--- src/rtl/dmem_arbiter.sv ---
// Data-RAM arbiter between the CPU memory stage and the DMA/loader port.
// CPU has fixed priority, DMA gets a starvation bound and can lock the RAM for bulk fills.
module dmem_arbiter #(
    parameter int ADDR_W       = 8,
    parameter int STARVE_LIMIT = 4
) (
    input  logic              clk,
    input  logic              rst,

    input  logic              cpu_req,
    input  logic [3:0]        cpu_we,
    input  logic [ADDR_W-1:0] cpu_addr,
    input  logic [31:0]       cpu_wdata,
    output logic              cpu_gnt,
    output logic              cpu_stall,
    output logic              cpu_rvalid,
    output logic [31:0]       cpu_rdata,

    input  logic              dma_req,
    input  logic              dma_lock,
    input  logic [3:0]        dma_we,
    input  logic [ADDR_W-1:0] dma_addr,
    input  logic [31:0]       dma_wdata,
    output logic              dma_gnt,
    output logic              dma_rvalid,
    output logic [31:0]       dma_rdata,

    output logic              ram_en,
    output logic [3:0]        ram_we,
    output logic [ADDR_W-1:0] ram_addr,
    output logic [31:0]       ram_din,
    input  logic [31:0]       ram_dout
);

    typedef enum logic {ARB, LOCKED} state_t;
    typedef enum logic [1:0] {OWN_NONE, OWN_CPU, OWN_DMA} owner_t;

    localparam logic [3:0] LIMIT = 4'(STARVE_LIMIT);

    state_t      state;
    owner_t      rd_owner;
    logic [3:0]  starve_cnt;
    logic [31:0] cpu_hold;
    logic [31:0] dma_hold;

    // DMA overrides CPU priority once it has watched LIMIT CPU grants go by
    always_comb begin
        cpu_gnt = 1'b0;
        dma_gnt = 1'b0;
        if (!rst) begin
            if (state == LOCKED)
                dma_gnt = dma_req;
            else if (cpu_req && !(dma_req && starve_cnt == LIMIT))
                cpu_gnt = 1'b1;
            else
                dma_gnt = dma_req;
        end
    end

    assign cpu_stall = cpu_req & ~cpu_gnt;

    always_comb begin
        ram_en   = cpu_gnt | dma_gnt;
        ram_we   = 4'h0;
        ram_addr = '0;
        ram_din  = 32'h0;
        if (cpu_gnt) begin
            ram_we   = cpu_we;
            ram_addr = cpu_addr;
            ram_din  = cpu_wdata;
        end else if (dma_gnt) begin
            ram_we   = dma_we;
            ram_addr = dma_addr;
            ram_din  = dma_wdata;
        end
    end

    // rst gates rvalid so a read outstanding across reset is dropped
    assign cpu_rvalid = !rst && rd_owner == OWN_CPU;
    assign dma_rvalid = !rst && rd_owner == OWN_DMA;
    assign cpu_rdata  = cpu_rvalid ? ram_dout : cpu_hold;
    assign dma_rdata  = dma_rvalid ? ram_dout : dma_hold;

    always_ff @(posedge clk) begin
        if (rst) begin
            state      <= ARB;
            rd_owner   <= OWN_NONE;
            starve_cnt <= 4'h0;
            cpu_hold   <= 32'h0;
            dma_hold   <= 32'h0;
        end else begin
            case (state)
                ARB:     if (dma_gnt && dma_lock) state <= LOCKED;
                LOCKED:  if (!dma_lock) state <= ARB;
                default: state <= ARB;
            endcase

            if (dma_gnt || !dma_req)
                starve_cnt <= 4'h0;
            else if (cpu_gnt && starve_cnt != LIMIT)
                starve_cnt <= starve_cnt + 4'h1;

            if (cpu_gnt && cpu_we == 4'h0)
                rd_owner <= OWN_CPU;
            else if (dma_gnt && dma_we == 4'h0)
                rd_owner <= OWN_DMA;
            else
                rd_owner <= OWN_NONE;

            if (cpu_rvalid) cpu_hold <= ram_dout;
            if (dma_rvalid) dma_hold <= ram_dout;
        end
    end

endmodule

--- config.mk ---
export PLATFORM = asap7
export DESIGN_NAME = dmem_arbiter
export DESIGN_NICKNAME = d
export VERILOG_FILES = /design/src/rtl/dmem_arbiter.sv
export SDC_FILE = /design/constraint.sdc
export NUM_CORES = 1
export LEC_CHECK = 0
export ABC_AREA = 1
export BUFFER_PORTS_ARGS = -buffer_cell BUFx2_ASAP7_75t_R
export CORE_ASPECT_RATIO = 1.4
export CORE_MARGIN = 2
export CORE_UTILIZATION = 50
export CORNER = TC
export DETAILED_ROUTE_END_ITERATION = 6
export PLACE_DENSITY_LB_ADDON = 0.08
export SYNTH_ARGS = -nofsm -noshare
export SYNTH_HDL_FRONTEND = slang
export SYNTH_SLANG_ARGS = --single-unit
--- constraint.sdc ---
# times in ps, capacitances in fF
create_clock -name clk -period 450 [get_ports clk]
set_clock_uncertainty 5 [all_clocks]
set_input_delay 90 -clock clk [delete_from_list [all_inputs] [get_ports clk]]
set_output_delay 90 -clock clk [all_outputs]
set_load 0.5 [all_outputs]
==> reports/metrics.yaml <==
outcome: "finished, final reports clean"
reg2reg_depth: 6
finalCritPeriodShare_pct: 95.93
busiest_layer: "M3"
crit_required_ps: 355
worstPathMaxFanout: 20
cts_buffers: 9
clock_latency_ps: 62
synth_comb_area_leader: "simple AND/OR/NAND/NOR gates"
synthCells: 479
areaGrowthSynthToFinish_pct: 29.68
path_class: "register to output port"
avgSynthCellArea_um2: 0.1372
grtUsagem2_pct: 13.67
maxCapViolations: 0
initial_core_util_pct: 51.69
maxSlewHeadroom_pct: 52.31
setup-violations-final: 0
routed_wirelength_um: 1692
leakage_nw: 84.31
synthSimpleGateAreaFrac_pct: 48.47
fin_area_um2: 85.23
routabilityCongestion: 0.5554
portBuffers: 238
dp_hpwl_um: 1419
drtIter0Drc: 68
netlist_area_um2: 65.73
antenna_cells: 0
die_w_um: 13.69
slew_viol_final: 0
clock_path_buffers: 2
routedWlPerCell_um: 2.110
worstMarginPinSlew_ps: 152.6
synth_xor_xnor_area_share_pct: 0.4880
synth_compound_area_share_pct: 12.02
yosysWarnings: 1
netlist_top_cells_area: "DFFHQNx1 31%, NAND3x1 22%, NAND2x1 15%, OAI21x1 12%, AND2x2 8.9%"
hold_path_class: "primary input to register"
die_h_um: 17.57
drive_above_1_share_pct: 48.15
avgViaCountPerCell: 6.166
via_count: 4945
yosysTopAreaCell: "DFFHQNx1"
ioPinCount: 239
grt.m4_usage_pct: 7.027
first_global_vias: 5092
cts_tree: "done"
vdd_drop_max_mv: 2.074
final_nets: 825
placed_area_um2: 82.99
grt_use_m3_pct: 15.50
netlist.area_leader.share_pct: 31.50
synth_fa_ha_area_share_pct: 0
gr-total-overflow: 0
period_minus_slack_ps: 431.7
synth-seq-cells: 71
grt_pass1_wl_um: 2587
fp.coreArea_um2: 127.2
clkTransAtPathRegs_ps: 22
h-tree-depth: 3
fin_tns_setup_ps: 0
whs_path_depth: 3
firstDrtPassIters: 3
clock_sinks: 71
grt_max_degree: 58
cts-root-buf: "BUFx4"
power_density_nw_per_um2: 4797
drc: 0
antenna_left: 0
grtUsageTotal_pct: 8.416
cp-start-kind: "register"
cp.arrival_ps: 337
ys_seq_area_share_pct: 31.50
die-area_um2: 240.4
clock.fmax_mhz: 2316
synth_cell_types: 19
rsz0062_at_grt: "no"
rows: 49
synth_fp_nets: 604
final_hold_viol_count: 0
end_kind: "output port"
p_total_uw: 408.9
[critical path, cell delays in order (launching register included)]
cell      delay [ps]
DFFHQNx1          65
AND2x2            30
NAND2x1           15
OAI21x1           46
BUFx4f            58
NAND3x1           18
NAND2x1           14
BUFx2             20
[cells by family (layout without fill, tap and decap cells)]
kind of cell / count (synthesis) / after routing
AO/OA/AOI/OAI: 68 / 68
XOR/XNOR: 2 / 2
buffers and inverters: 51 / 276
flip-flops: 71 / 71
AND/OR/NAND/NOR: 287 / 287
[layout make-up]
type                    instances  area, um^2
fillers                       723       41.93
multi-input cells             357       40.08
flip-flops and latches         71       20.70
repair buffers                252       19.16
well taps                      98       2.858
clock buffers                  12       1.764
inverters                       9      0.4228
clock inverters                 3      0.2479
[final timing paths]
path	start	endpoint	slack (ps)
worst max-delay path	starve_cnt[1]	ram_din[6]	18
worst min-delay path	dma_lock	state	43
worst max register to register	rd_owner[0]	cpu_hold[18]	201
worst min register to register	state	state	48
[Yosys cell counts]
| library cell | instances |
|---|---|
| OAI21x1 | 65 |
| INVx2 | 1 |
| BUFx4f | 8 |
| NAND2x1 | 116 |
| INVx1 | 8 |
| XOR2x2 | 2 |
| BUFx2 | 13 |
| NOR2x1 | 8 |
| AND3x1 | 3 |
| NAND3x1 | 89 |
| AO21x1 | 1 |
| OR4x1 | 2 |
| BUFx6f | 8 |
| DFFHQNx1 | 71 |
| BUFx3 | 11 |
| BUFx12f | 2 |
| AND3x4 | 2 |
| AOI21x1 | 2 |
| AND2x2 | 67 |
[stage by stage]
stage | cells | utilization [%] | hold slack [ps] | worst slack, ps
global route | 802 | 67.03 | 40.08 | 4.290
global placement | 785 | 65.26 | 47.80 | 67.73
CTS | 800 | 66.84 | 42.05 | 4.201
finish | 802 | 67.03 | 43.33 | 18.31
detailed placement | 785 | 65.26 | 49.23 | 60.71
floorplan | 479 | - | 45.84 | 132.3
[what timing repair did]
action | 4_1_cts | 5_1_grt
resized for setup | 0 | 2
setup endpoints to repair | 0 | 30
setup buffers | 0 | 1
hold buffers | 0 | 0
[state kept, by name, summed over array words and instances, names as in the netlist]
register and flops:
cpu_hold 32, state 1, dma_hold 32, starve_cnt 4, rd_owner 2
[cells in the final DEF, fill, tap and decap left out, drive strengths merged]
cell type  Yosys  layout
OR4            2       2
NAND2        116     116
DFFHQN        71      71
BUF           42     264
AND2          67      67
OAI21         65      65
INV            9      12
AO21           1       1
AOI21          2       2
XOR2           2       2
AND3           5       5
NOR2           8       8
NAND3         89      89
[metal layers]
| metal | routed length [um] | vias up |
|---|---|---|
| M1 | - | 1996 |
| M2 | 498 | 2432 |
| M3 | 729 | 359 |
| M4 | 265 | 152 |
| M5 | 198 | 6 |
| M6 | 0 | 0 |
| M7 | 0 | - |
[report_power, final]
group / internal [mW] / leakage (nW) / switching (mW)
clock network: 0.0796 / 2.69 / 0.0669
registers: 0.187 / 15.5 / 0.000467
logic: 0.0338 / 66.1 / 0.0413
total: 0.300 / 84.3 / 0.109
Note: power is estimated with default switching activity, not from simulation.
